### src/rtl/seq_pkg.sv
// Shared types and constants for the serial pattern transmitter.
// The GAP state is only reachable when SEQ_TX_GAP_EN is defined.
package seq_pkg;

    typedef enum logic [1:0] {
        IDLE,
        SHIFT,
        GAP,
        DONE
    } seq_state_t;

    localparam int PAT_W_DEFAULT = 4;
    localparam int CNT_W_DEFAULT = 4;
    localparam int GAP_CYCLES    = 1;

endpackage

### src/rtl/seq_shreg.sv
// Loadable MSB-first shift register with a count of bits still to be sent.
// Zeros shift in, so the register is all-zero once every bit has gone out.
module seq_shreg
    import seq_pkg::*;
#(
    parameter int PAT_W = PAT_W_DEFAULT,
    parameter int BL_W  = $clog2(PAT_W + 1)
) (
    input  logic             clk,
    input  logic             rst_n,
    input  logic             load,
    input  logic             shift,
    input  logic [PAT_W-1:0] data,
    output logic             msb,
    output logic [BL_W-1:0]  bits_left
);

    logic [PAT_W-1:0] sr;

    // Load wins over shift so a back-to-back reload never loses the first bit.
    always_ff @(posedge clk) begin
        if (!rst_n) begin
            sr        <= '0;
            bits_left <= '0;
        end else if (load) begin
            sr        <= data;
            bits_left <= BL_W'(PAT_W);
        end else if (shift) begin
            sr        <= {sr[PAT_W-2:0], 1'b0};
            bits_left <= bits_left - BL_W'(1);
        end
    end

    assign msb = sr[PAT_W-1];

endmodule

### src/rtl/seq_pattern_tx.sv
// Serializes a latched pattern MSB first, repeat_cnt+1 times, then pulses done.
// Define SEQ_TX_GAP_EN to insert one idle GAP cycle between repetitions.
module seq_pattern_tx
    import seq_pkg::*;
#(
    parameter int PAT_W = PAT_W_DEFAULT,
    parameter int CNT_W = CNT_W_DEFAULT
) (
    input  logic             clk,
    input  logic             rst_n,
    input  logic             start,
    input  logic [PAT_W-1:0] pattern,
    input  logic [CNT_W-1:0] repeat_cnt,
    output logic             w,
    output logic             w_valid,
    output logic             busy,
    output logic             done
);

    localparam int BL_W = $clog2(PAT_W + 1);

    seq_state_t       state;
    seq_state_t       state_next;
    logic [PAT_W-1:0] pat_q;
    logic [PAT_W-1:0] pat_next;
    logic [CNT_W-1:0] rem_q;
    logic [CNT_W-1:0] rem_next;
    logic             load;
    logic             shift;
    logic [PAT_W-1:0] load_data;
    logic [BL_W-1:0]  bits_left;

    // w comes straight from the shift register flop, which is cleared by
    // shifting out the final bit, so it is already 0 outside SHIFT.
    seq_shreg #(
        .PAT_W (PAT_W),
        .BL_W  (BL_W)
    ) u_shreg (
        .clk       (clk),
        .rst_n     (rst_n),
        .load      (load),
        .shift     (shift),
        .data      (load_data),
        .msb       (w),
        .bits_left (bits_left)
    );

    always_comb begin
        state_next = state;
        pat_next   = pat_q;
        rem_next   = rem_q;
        load       = 1'b0;
        shift      = 1'b0;
        load_data  = pat_q;
        unique case (state)
            IDLE: begin
                if (start) begin
                    load       = 1'b1;
                    load_data  = pattern;
                    pat_next   = pattern;
                    rem_next   = repeat_cnt;
                    state_next = SHIFT;
                end
            end
            SHIFT: begin
                if (bits_left == BL_W'(1)) begin
                    if (rem_q != '0) begin
                        rem_next = rem_q - CNT_W'(1);
`ifdef SEQ_TX_GAP_EN
                        shift      = 1'b1;
                        state_next = GAP;
`else
                        load = 1'b1;
`endif
                    end else begin
                        shift      = 1'b1;
                        state_next = DONE;
                    end
                end else begin
                    shift = 1'b1;
                end
            end
            // GAP_CYCLES is 1, so the reload happens on the only GAP cycle.
            GAP: begin
                load       = 1'b1;
                state_next = SHIFT;
            end
            DONE: begin
                state_next = IDLE;
            end
            default: begin
                state_next = IDLE;
            end
        endcase
    end

    // Status outputs are registered from the next state so they line up with w.
    always_ff @(posedge clk) begin
        if (!rst_n) begin
            state   <= IDLE;
            pat_q   <= '0;
            rem_q   <= '0;
            w_valid <= 1'b0;
            busy    <= 1'b0;
            done    <= 1'b0;
        end else begin
            state   <= state_next;
            pat_q   <= pat_next;
            rem_q   <= rem_next;
            w_valid <= (state_next == SHIFT);
            busy    <= (state_next == SHIFT) || (state_next == GAP);
            done    <= (state_next == DONE);
        end
    end

endmodule

### config.mk
export PLATFORM = asap7
export DESIGN_NAME = seq_pattern_tx
export DESIGN_NICKNAME = d
export VERILOG_FILES = /design/src/rtl/seq_pkg.sv /design/src/rtl/seq_shreg.sv /design/src/rtl/seq_pattern_tx.sv
export SDC_FILE = /design/constraint.sdc
export NUM_CORES = 1
export LEC_CHECK = 0
export BUFFER_PORTS_ARGS = -buffer_cell BUFx4_ASAP7_75t_R
export CAP_MARGIN = 20
export CORE_UTILIZATION = 49
export CORNER = BC
export CTS_CLUSTER_DIAMETER = 50
export DETAILED_ROUTE_END_ITERATION = 8
export PLACE_DENSITY = 0.67
export REMOVE_ABC_BUFFERS = 1
export SKIP_LAST_GASP = 1
export SLEW_MARGIN = 15
export SYNTH_ARGS = -nofsm -noshare
export SYNTH_HDL_FRONTEND = slang
export SYNTH_SLANG_ARGS = --single-unit
### constraint.sdc
# times in ps, capacitances in fF
create_clock -name clk -period 280 [get_ports clk]
set_input_delay 28 -clock clk [delete_from_list [all_inputs] [get_ports clk]]
set_output_delay 28 -clock clk [all_outputs]
set_load 0.5 [all_outputs]
==> flow_summary.yaml, run 1 <==
cts:
  cts_tree: "done"
  clock-root-buffer: "BUFx2"
  cts_sinks: 18
  cts-resized-gates: 0
  clk_latency_ps: 33
  htree_levels: 1
  postCtsHoldBufs: 0
  path_clk_slew_ps: 23
  cts.repair_timing.setup_buffer_count: 0
  cts-buffers-inserted: 3
  ctsLongestPathBuffers: 2
sta:
  rsz0062_at_grt: "no"
  relSlewSlack_pct: 76.6
  fin_crit_ps: 198
  clock_skew_ps: 2.57
  fmax_ghz: 5.06
  finalCritPeriodShare_pct: 70.6
  final-hold-violation-count: 0
  setup_viol: 0
  maxSlewViolCount: 0
  tns_ps: 0
  fin_hold_ws_ps: 16.7
  worst_slew_pin_slew_ps: 74.9
grt:
  grtUsageTotal_pct: 6.09
  grtUsagem4_pct: 2.08
  grt_pass1_wl_microns: 408
  grt_pass1_vias: 992
  grt_use_m2_pct: 14.5
  grt_max_degree: 21
  gr-usage-m3_pct: 10.7
  busiest_layer: "M2"
  globalRoute.totalOverflow: 0
drt:
  dr.pass1.iters: 2
  routedWlPerCell_microns: 1.53
  vias: 1062
  vias_per_cell: 6.76
  antenna_left: 0
  remaining_drc_errors: 0
  drt_iter0_drc: 28
  wl_microns: 240
floorplan:
  die_y_microns: 7.39
  fp.dieArea_sq_um: 54.6
  io_pins: 15
  die_w_microns: 7.39
  core_region_area_sq_um: 27.4
  initial_core_util_pct: 51.9
  rows: 19
layout:
  nNetsFinal: 131
  n_antenna_cell: 0
  syn_to_final_growth_pct: 14.4
  nFillCells: 164
  instances_no_fill: 157
  drive_gt1_share_pct: 36.1
synth:
  synth_area_sq_um: 14.2
  yosysSeqAreaShare_pct: 36.9
  synth-seq-cells: 18
  synth_area_per_cell_sq_um: 0.131
  yosys.cell_types.count: 26
  syn_inst: 109
  synth_warnings: 1
critical_path:
  slowest_stage: "DFFHQNx1"
  slowest_delay_ps: 61
  critPathArrivalTime_ps: 224
  rr_startpoint: "state[0]$_SDFF_PN0_"
  critPathMaxFanout: 11
  crit_chain: "INVx1 -> NAND2x1 -> AO221x1 -> OA211x2"
  ff2ff_path_depth: 4
  timing.rr.end: "rem_q[0]$_SDFFE_PN0P_"
  cp-end-kind: "flop"
  regToRegSetupSlack_ps: 82
  startpoint_type: "flop"
  cp.required_ps: 307
  criticalPathCategory: "reg -> reg"
power_and_ir_drop:
  clkPwrFrac_pct: 24.5
  power_frac_seq_pct: 51.8
  pwr_density_cell_nw_per_um2: 13500
  p_comb_share_pct: 23.6
  peakVddDrop_uv: 5370
  leakage_nw: 9.64
  switching_share_pct: 28.2
  power_switching_mw: 0.0618
  p_int_mw: 0.158
worst_hold_path:
  hold-path-endpoint: "rem_q[3]$_SDFFE_PN0P_"
  hold_depth: 3
  worst_hold_path_type: "in -> reg"
  timing.hold.worst.start: "repeat_cnt[3]"
placed_design:
  place.port_buffers: 14
  hpwl_microns: 180
  placed_cells: 153
  place_congestion: 0.482
outcome:
  status: "complete, no violations"
job:
  cap_viol_max_count: 0
worst max-delay path: cells and delay by family (launching register included):
| family | cells | cell delay [ps] |
|---|---|---|
| AOI/OAI and AO/OA | 2 | 47 |
| buffers and inverters | 1 | 36 |
| DFF | 1 | 61 |
| and+or+nand+nor | 1 | 44 |
final cells by class:
cell class / instances / area [sq um] / share of cell area [%]
clock buffers: 4 / 0.335 / 2.06
repair buffers: 15 / 1.52 / 9.31
inverters: 14 / 0.714 / 4.39
flip-flops and latches: 18 / 5.25 / 32.2
well taps: 38 / 1.11 / 6.80
multi-input cells: 68 / 7.36 / 45.2
layer usage:
layer	part of all wire, %	up-vias	routed length, microns
M7	0	-	0
M6	0	0	0
M5	5.4	0	13
M4	8.3	16	20
M3	44	67	106
M2	41	565	99
M1	-	414	-
worst max-delay path by stage:
stage,startpoint,to,cells after the start
after floorplan,done$_SDFF_PN0_,u_shreg.sr[1]$_SDFFE_PN0P_,4
after detailed placement,state[0]$_SDFF_PN0_,rem_q[0]$_SDFFE_PN0P_,4
after global routing,state[0]$_SDFF_PN0_,rem_q[0]$_SDFFE_PN0P_,4
after CTS,state[0]$_SDFF_PN0_,rem_q[0]$_SDFFE_PN0P_,4
after global placement,state[0]$_SDFF_PN0_,rem_q[0]$_SDFFE_PN0P_,4
final,state[0]$_SDFF_PN0_,rem_q[0]$_SDFFE_PN0P_,4
cells by family (layout without fill, tap and decap cells):
logic type | after synthesis | after routing | share of synthesized area [%]
and+or+nand+nor | 40 | 40 | 27.5
xor gates and xnor gates | 2 | 2 | 2.25
buffers and inverters | 23 | 33 | 11.4
DFF | 18 | 18 | 36.9
AOI/OAI and AO/OA | 26 | 26 | 22.0
cell usage after synthesis:
library cell  number  area [sq um]
BUFx2              4         0.292
AND4x1             2         0.204
OR3x1              2         0.175
AND2x2             8         0.700
BUFx6f             3         0.437
OA211x2            6         0.700
AOI22x1            2         0.292
INVx8              1         0.146
AO32x1             5         0.583
XNOR2x2            2         0.321
AOI221x1           1         0.204
INVx1             13         0.569
AND4x2             6         0.700
OAI21x1            2         0.233
BUFx3              2         0.175
OR4x1              1         0.102
AO21x1             5         0.437
AND5x1             2         0.233
AO221x1            4         0.583
OA21x2             1         0.102
DFFHQNx1          18          5.25
AND3x1             4         0.350
OR5x1              2         0.233
NOR2x1             4         0.350
NAND2x1            8         0.700
NAND3x1            1         0.160
state kept, by name (all words and copies together) (netlist names):
| register | flops |
|---|---|
| pat_q | 4 |
| state | 1 |
| u_shreg.sr | 4 |
| done | 1 |
| w_valid | 1 |
| u_shreg.bits_left | 3 |
| rem_q | 4 |
cell usage in the layout, fill, tap and decap left out, drive strengths merged:
cell type / n
AND2: 8
AND3: 4
AND4: 8
AND5: 2
AO21: 5
AO221: 4
AO32: 5
AOI22: 2
AOI221: 1
BUF: 19
DFFHQN: 18
INV: 14
NAND2: 8
NAND3: 1
NOR2: 4
OA21: 1
OA211: 6
OAI21: 2
OR3: 2
OR4: 1
OR5: 2
XNOR2: 2
through the flow:
step | area, sq um | power [mW] | setup slack (ps) | util (%)
2_1_floorplan | 13.3 | 0.156 | 76.8 | -
3_3_place_gp | 16.0 | 0.169 | 83.2 | 58.2
3_5_place_dp | 16.0 | 0.169 | 81.4 | 58.2
4_1_cts | 16.3 | 0.221 | 84.1 | 59.4
5_1_grt | 16.3 | 0.227 | 74.7 | 59.4
6_report | 16.3 | 0.219 | 82.3 | 59.4
power by group through the flow:
stage,clock (mW),combinational (mW),sequential (mW)
after floorplan,0,0.0390,0.117
after global placement,0,0.0517,0.117
after detailed placement,0,0.0516,0.118
after CTS,0.0554,0.0519,0.114
final,0.0538,0.0519,0.114
after global routing,0.0581,0.0542,0.114
Power figures use the tool's default switching activity.
==> run 2: changes to the inputs <==
--- a/config.mk
+++ b/config.mk
@@ -11,7 +11,7 @@
 export CORNER = BC
 export CTS_CLUSTER_DIAMETER = 50
 export DETAILED_ROUTE_END_ITERATION = 8
-export PLACE_DENSITY = 0.67
+export PLACE_DENSITY = 0.7
 export REMOVE_ABC_BUFFERS = 1
 export SKIP_LAST_GASP = 1
 export SLEW_MARGIN = 15
==> constraint.sdc (replaced) <==
# times in ps, capacitances in fF
create_clock -name clk -period 170 [get_ports clk]
set_input_delay 17 -clock clk [delete_from_list [all_inputs] [get_ports clk]]
set_output_delay 17 -clock clk [all_outputs]
set_load 0.5 [all_outputs]
==> run 2 against run 1 <==
Compared with the run above: setup slack worse by 78 ps; clock skew increased by 0.23 ps; maximum frequency grew 20%; critical path type unchanged; highest routed layer unchanged.
==> flow_summary.yaml, run 2 (synthesis gave the netlist of run 1 again) <==
sta:
  rsz0062_at_grt: "no"
  maxSlewViolCount: 0
  finalCritPeriodShare_pct: 97.3
  relSlewSlack_pct: 81.2
  setup_viol: 0
  fin_hold_ws_ps: 5.53
  worst_slew_pin_slew_ps: 60.1
  fin_crit_ps: 165
  fmax_ghz: 6.05
  final-hold-violation-count: 0
  setup_ws_ps: 4.64
  clock_skew_ps: 2.81
critical_path:
  timing.rr.end: "rem_q[1]$_SDFFE_PN0P_"
  cp-end-kind: "flop"
  crit_chain: "BUFx3 -> NAND3x1 -> BUFx3 -> AO32x1 -> AO32x1"
  rr_startpoint: "done$_SDFF_PN0_"
  critPathMaxFanout: 8
  critPathArrivalTime_ps: 192
  regToRegSetupSlack_ps: 5
  ff2ff_path_depth: 5
  slowest_stage: "DFFHQNx2"
  startpoint_type: "flop"
  criticalPathCategory: "reg -> reg"
  slowest_delay_ps: 47
  cp.required_ps: 197
layout:
  nNetsFinal: 149
  reg_top3: "pat_q x4, rem_q x4, u_shreg.sr x4"
  fin_area_sq_um: 18.0
  drive_gt1_share_pct: 46.0
  syn_to_final_growth_pct: 26.5
  most-common-layout-cells: "DFFHQNx1 (17), BUFx3 (17), BUFx4 (14)"
  n_antenna_cell: 0
outcome:
  status: "complete, no violations"
cts:
  path_clk_slew_ps: 24
  cts_sinks: 18
  ctsLongestPathBuffers: 2
  htree_levels: 1
  clock-root-buffer: "BUFx2"
  cts_tree: "done"
  cts-buffers-inserted: 3
  clk_latency_ps: 34
placed_design:
  dp_slack_ps: -17.3
  place_congestion: 0.497
  place.port_buffers: 14
  place_area_sq_um: 17.4
  hpwl_microns: 199
grt:
  grt_pass1_vias: 1100
  grtUsageTotal_pct: 6.61
  grt_pass1_wl_microns: 452
  grt_max_degree: 20
  globalRoute.totalOverflow: 0
job:
  cap_viol_max_count: 0
drt:
  dr.pass1.iters: 2
  vias: 1103
  routedWlPerCell_microns: 1.50
  vias_per_cell: 6.30
  antenna_left: 0
  remaining_drc_errors: 0
  drt_iter0_drc: 31
  wl_microns: 263
floorplan:
  rows: 19
  io_pins: 15
  die_y_microns: 7.39
  initial_core_util_pct: 51.9
  fp.dieArea_sq_um: 54.6
  core_region_area_sq_um: 27.4
  die_w_microns: 7.39
worst_hold_path:
  worst_hold_path_type: "in -> reg"
  hold-path-endpoint: "rem_q[3]$_SDFFE_PN0P_"
  hold_depth: 3
  timing.hold.worst.start: "repeat_cnt[3]"
power_and_ir_drop:
  peakVddDrop_uv: 9500
  pwr_density_cell_nw_per_um2: 21300
  leakage_nw: 11.8
  power_mw: 0.384
run 2: changes by cell type in the layout (fill, tap and decap cells not counted), sizes merged:
cell	delta
BUF	+18
run 2: timing repair:
item | in CTS | in global routing
setup buffers | 2 | 0
resized for setup | 2 | 0
pin swaps | 0 | 1
endpoints found under the setup margin | 8 | 7
hold buffers | 0 | 0
run 2: metrics by stage:
stage | utilization (%) | TNS (ps) | cells
floorplan | - | -288 | 100
global placement | 63.5 | -84.1 | 169
detailed placement | 63.5 | -114 | 169
CTS | 65.7 | 0 | 175
global route | 65.7 | 0 | 175
finish | 65.7 | 0 | 175
run 2: critical path, delay by kind of cell, from the launching register on:
family / cells / cell delay, ps
simple gates: 1 / 26
buf+inv: 2 / 45
flops: 1 / 47
compound gates: 2 / 39
run 2: cell type report:
class	instances	area [sq um]
fillers	159	9.42
multi-input cells	68	7.38
flip-flops and latches	18	5.26
repair buffers	33	3.21
well taps	38	1.11
inverters	14	0.714
clock buffers	4	0.335
run 2: where the power goes:
part | switching, mW | internal [mW] | total, mW | leakage (nW)
Sequential | 0.00646 | 0.175 | 0.182 | 2.97
Combinational | 0.0499 | 0.0625 | 0.112 | 8.64
Clock | 0.0518 | 0.0381 | 0.0899 | 0.217
run 2: worst max path at each step:
stage / slack, ps / depth (start not counted) / startpoint / end
after detailed placement: -17 / 4 / rem_q[0]$_SDFFE_PN0P_ / rem_q[0]$_SDFFE_PN0P_
after CTS: 2 / 5 / done$_SDFF_PN0_ / rem_q[0]$_SDFFE_PN0P_
after global routing: 0.3 / 5 / done$_SDFF_PN0_ / rem_q[0]$_SDFFE_PN0P_
after floorplan: -33 / 4 / done$_SDFF_PN0_ / u_shreg.sr[1]$_SDFFE_PN0P_
after global placement: -14 / 4 / rem_q[0]$_SDFFE_PN0P_ / rem_q[0]$_SDFFE_PN0P_
final: 5 / 5 / done$_SDFF_PN0_ / rem_q[1]$_SDFFE_PN0P_
run 2: layer usage:
layer	vias to the layer above	wire, microns	track usage, %
M1	450	-	-
M2	579	107	14.8
M3	57	130	13.4
M4	17	13	1.36
M5	0	12	2.61
M6	0	0	0
M7	-	0	0
==> run 3: changes to the inputs <==
--- a/config.mk
+++ b/config.mk
@@ -7,12 +7,13 @@
 export LEC_CHECK = 0
 export BUFFER_PORTS_ARGS = -buffer_cell BUFx4_ASAP7_75t_R
 export CAP_MARGIN = 20
-export CORE_UTILIZATION = 49
+export CELL_PAD_IN_SITES_DETAIL_PLACEMENT = 1
+export CELL_PAD_IN_SITES_GLOBAL_PLACEMENT = 2
+export CORE_UTILIZATION = 33
 export CORNER = BC
 export CTS_CLUSTER_DIAMETER = 50
 export DETAILED_ROUTE_END_ITERATION = 8
-export PLACE_DENSITY = 0.7
-export REMOVE_ABC_BUFFERS = 1
+export PLACE_DENSITY = 0.71
 export SKIP_LAST_GASP = 1
 export SLEW_MARGIN = 15
 export SYNTH_ARGS = -nofsm -noshare
==> run 3 against run 2 <==
Compared with the run above: highest routed layer unchanged; maximum frequency increased by 0.42%; largest cell class unchanged; clock skew decreased by 0.74 ps; critical path type unchanged; routed wire length is 9.1% higher.
==> flow_summary.yaml, run 3 (synthesis gave the netlist of run 1 again) <==
cts:
  cts-resized-gates: 0
  htree_levels: 1
  clk_latency_ps: 33
  clock-root-buffer: "BUFx2"
  postCtsHoldBufs: 0
  ctsLongestPathBuffers: 2
  path_clk_slew_ps: 24
  cts_sinks: 18
  cts_tree: "done"
  cts.repair_timing.setup_buffer_count: 0
  cts-buffers-inserted: 3
drt:
  top_layer: "M5"
  routedLengthm2_microns: 122
  vias_per_cell: 5.91
  drt_iter0_drc: 15
  dr.pass1.iters: 4
  route.m3.wl_microns: 140
  routedWlPerCell_microns: 1.58
  vias: 1076
  remaining_drc_errors: 0
  wl_microns: 287
  antenna_left: 0
  wl_m4_microns: 18
placed_design:
  place_congestion: 0.477
  hpwl_microns: 227
  place.port_buffers: 14
  placed_cells: 178
layout:
  syn_to_final_growth_pct: 28.5
  n_antenna_cell: 0
  reg_top3: "pat_q x4, rem_q x4, u_shreg.sr x4"
  utilization_pct: 43.2
  nNetsFinal: 146
  drive_gt1_share_pct: 46.3
  most-common-layout-cells: "DFFHQNx1 (17), BUFx4 (14), BUFx3 (13)"
  final_common_cell: "DFFHQNx1"
  instances_no_fill: 182
worst_hold_path:
  worst_hold_path_type: "in -> reg"
sta:
  final-hold-violation-count: 0
  finalCritPeriodShare_pct: 96.9
  rsz0062_at_grt: "no"
  maxSlewViolCount: 0
  clock_skew_ps: 2.06
  setup_viol: 0
  fin_crit_ps: 165
  worst_slew_pin_slew_ps: 40.5
  fmax_ghz: 6.07
  relSlewSlack_pct: 87.4
critical_path:
  crit_path_start: "done$_SDFF_PN0_"
  startpoint_type: "flop"
  cp.required_ps: 198
  critPathArrivalTime_ps: 193
  critPathMaxFanout: 9
  rr_startpoint: "done$_SDFF_PN0_"
  cp-end-kind: "flop"
  regToRegSetupSlack_ps: 5
  ff2ff_path_depth: 6
  criticalPathCategory: "reg -> reg"
  timing.rr.end: "u_shreg.bits_left[1]$_SDFFE_PP0P_"
  crit_path_end: "u_shreg.bits_left[1]$_SDFFE_PP0P_"
floorplan:
  io_pins: 15
  die_w_microns: 8.57
  die_y_microns: 8.57
  core_region_area_sq_um: 42.3
  initial_core_util_pct: 33.6
  fp.dieArea_sq_um: 73.4
  rows: 24
grt:
  grtUsageTotal_pct: 5.01
  grt_max_degree: 21
  grt_pass1_wl_microns: 473
  grt_pass1_vias: 1076
  globalRoute.totalOverflow: 0
power_and_ir_drop:
  peakVddDrop_uv: 3470
  pwr_density_cell_nw_per_um2: 20900
  leakage_nw: 12.0
job:
  cap_viol_max_count: 0
outcome:
  status: "complete, no violations"
synth:
  syn_nets: 120
[run 3: cell count changes in the layout (fill, tap and decap cells not counted)]
cell	delta
INVx2	+1
INVx1	-1
NAND2x1	-1
BUFx6f	+1
NAND3x1	-1
BUFx3	-4
NAND3x2	+1
OR5x2	-1
NAND2x2	+1
OR5x1	+1
[run 3: per-layer routing]
metal | up-vias | track usage [%]
M4 | 8 | 1.92
M6 | 0 | 0
M2 | 586 | 10.7
M5 | 0 | 1.67
M3 | 39 | 9.96
M1 | 443 | -
M7 | - | 0
[run 3: layout make-up]
class / instances / area [sq um]
fillers: 274 / 24.1
multi-input cells: 68 / 7.55
flip-flops and latches: 18 / 5.26
repair buffers: 30 / 3.00
well taps: 48 / 1.40
inverters: 14 / 0.729
clock buffers: 4 / 0.335
[run 3: through the flow]
step	TNS (ps)	cell area, sq um	power (mW)	setup WS [ps]	hold WS (ps)
finish	0	18.3	0.381	5.34	6.03
global route	0	18.3	0.393	1.37	6.06
CTS	0	18.1	0.382	1.12	5.88
floorplan	0	14.2	0.265	1.04	24.6
global placement	0	17.7	0.295	0.215	44.1
detailed placement	-1.07	17.7	0.295	-1.07	43.8
[run 3: report_power, final]
group / switching (mW) / internal [mW]
Clock: 0.0527 / 0.0381
Combinational: 0.0484 / 0.0589
Sequential: 0.00766 / 0.176
Total: 0.109 / 0.273
[run 3: how the worst min path moves through the flow]
stage                        startpoint                    end  slack [ps]  depth (start not counted)
after detailed placement  repeat_cnt[3]  rem_q[3]$_SDFFE_PN0P_          44                          3
after CTS                 repeat_cnt[3]  rem_q[3]$_SDFFE_PN0P_           6                          3
after global routing         pattern[0]    pat_q[0]$_SDFF_PN0_           6                          2
final                     repeat_cnt[3]  rem_q[3]$_SDFFE_PN0P_           6                          3
after floorplan           repeat_cnt[3]  rem_q[3]$_SDFFE_PN0P_          25                          2
after global placement    repeat_cnt[3]  rem_q[3]$_SDFFE_PN0P_          44                          3
[run 3: worst max-delay path, cell delays in order, from the launching register on]
cell and delay, ps:
DFFHQNx1 42, BUFx6f 16, BUFx6f 16, BUFx3 18, AND3x1 20, XNOR2x2 21, AND4x2 25
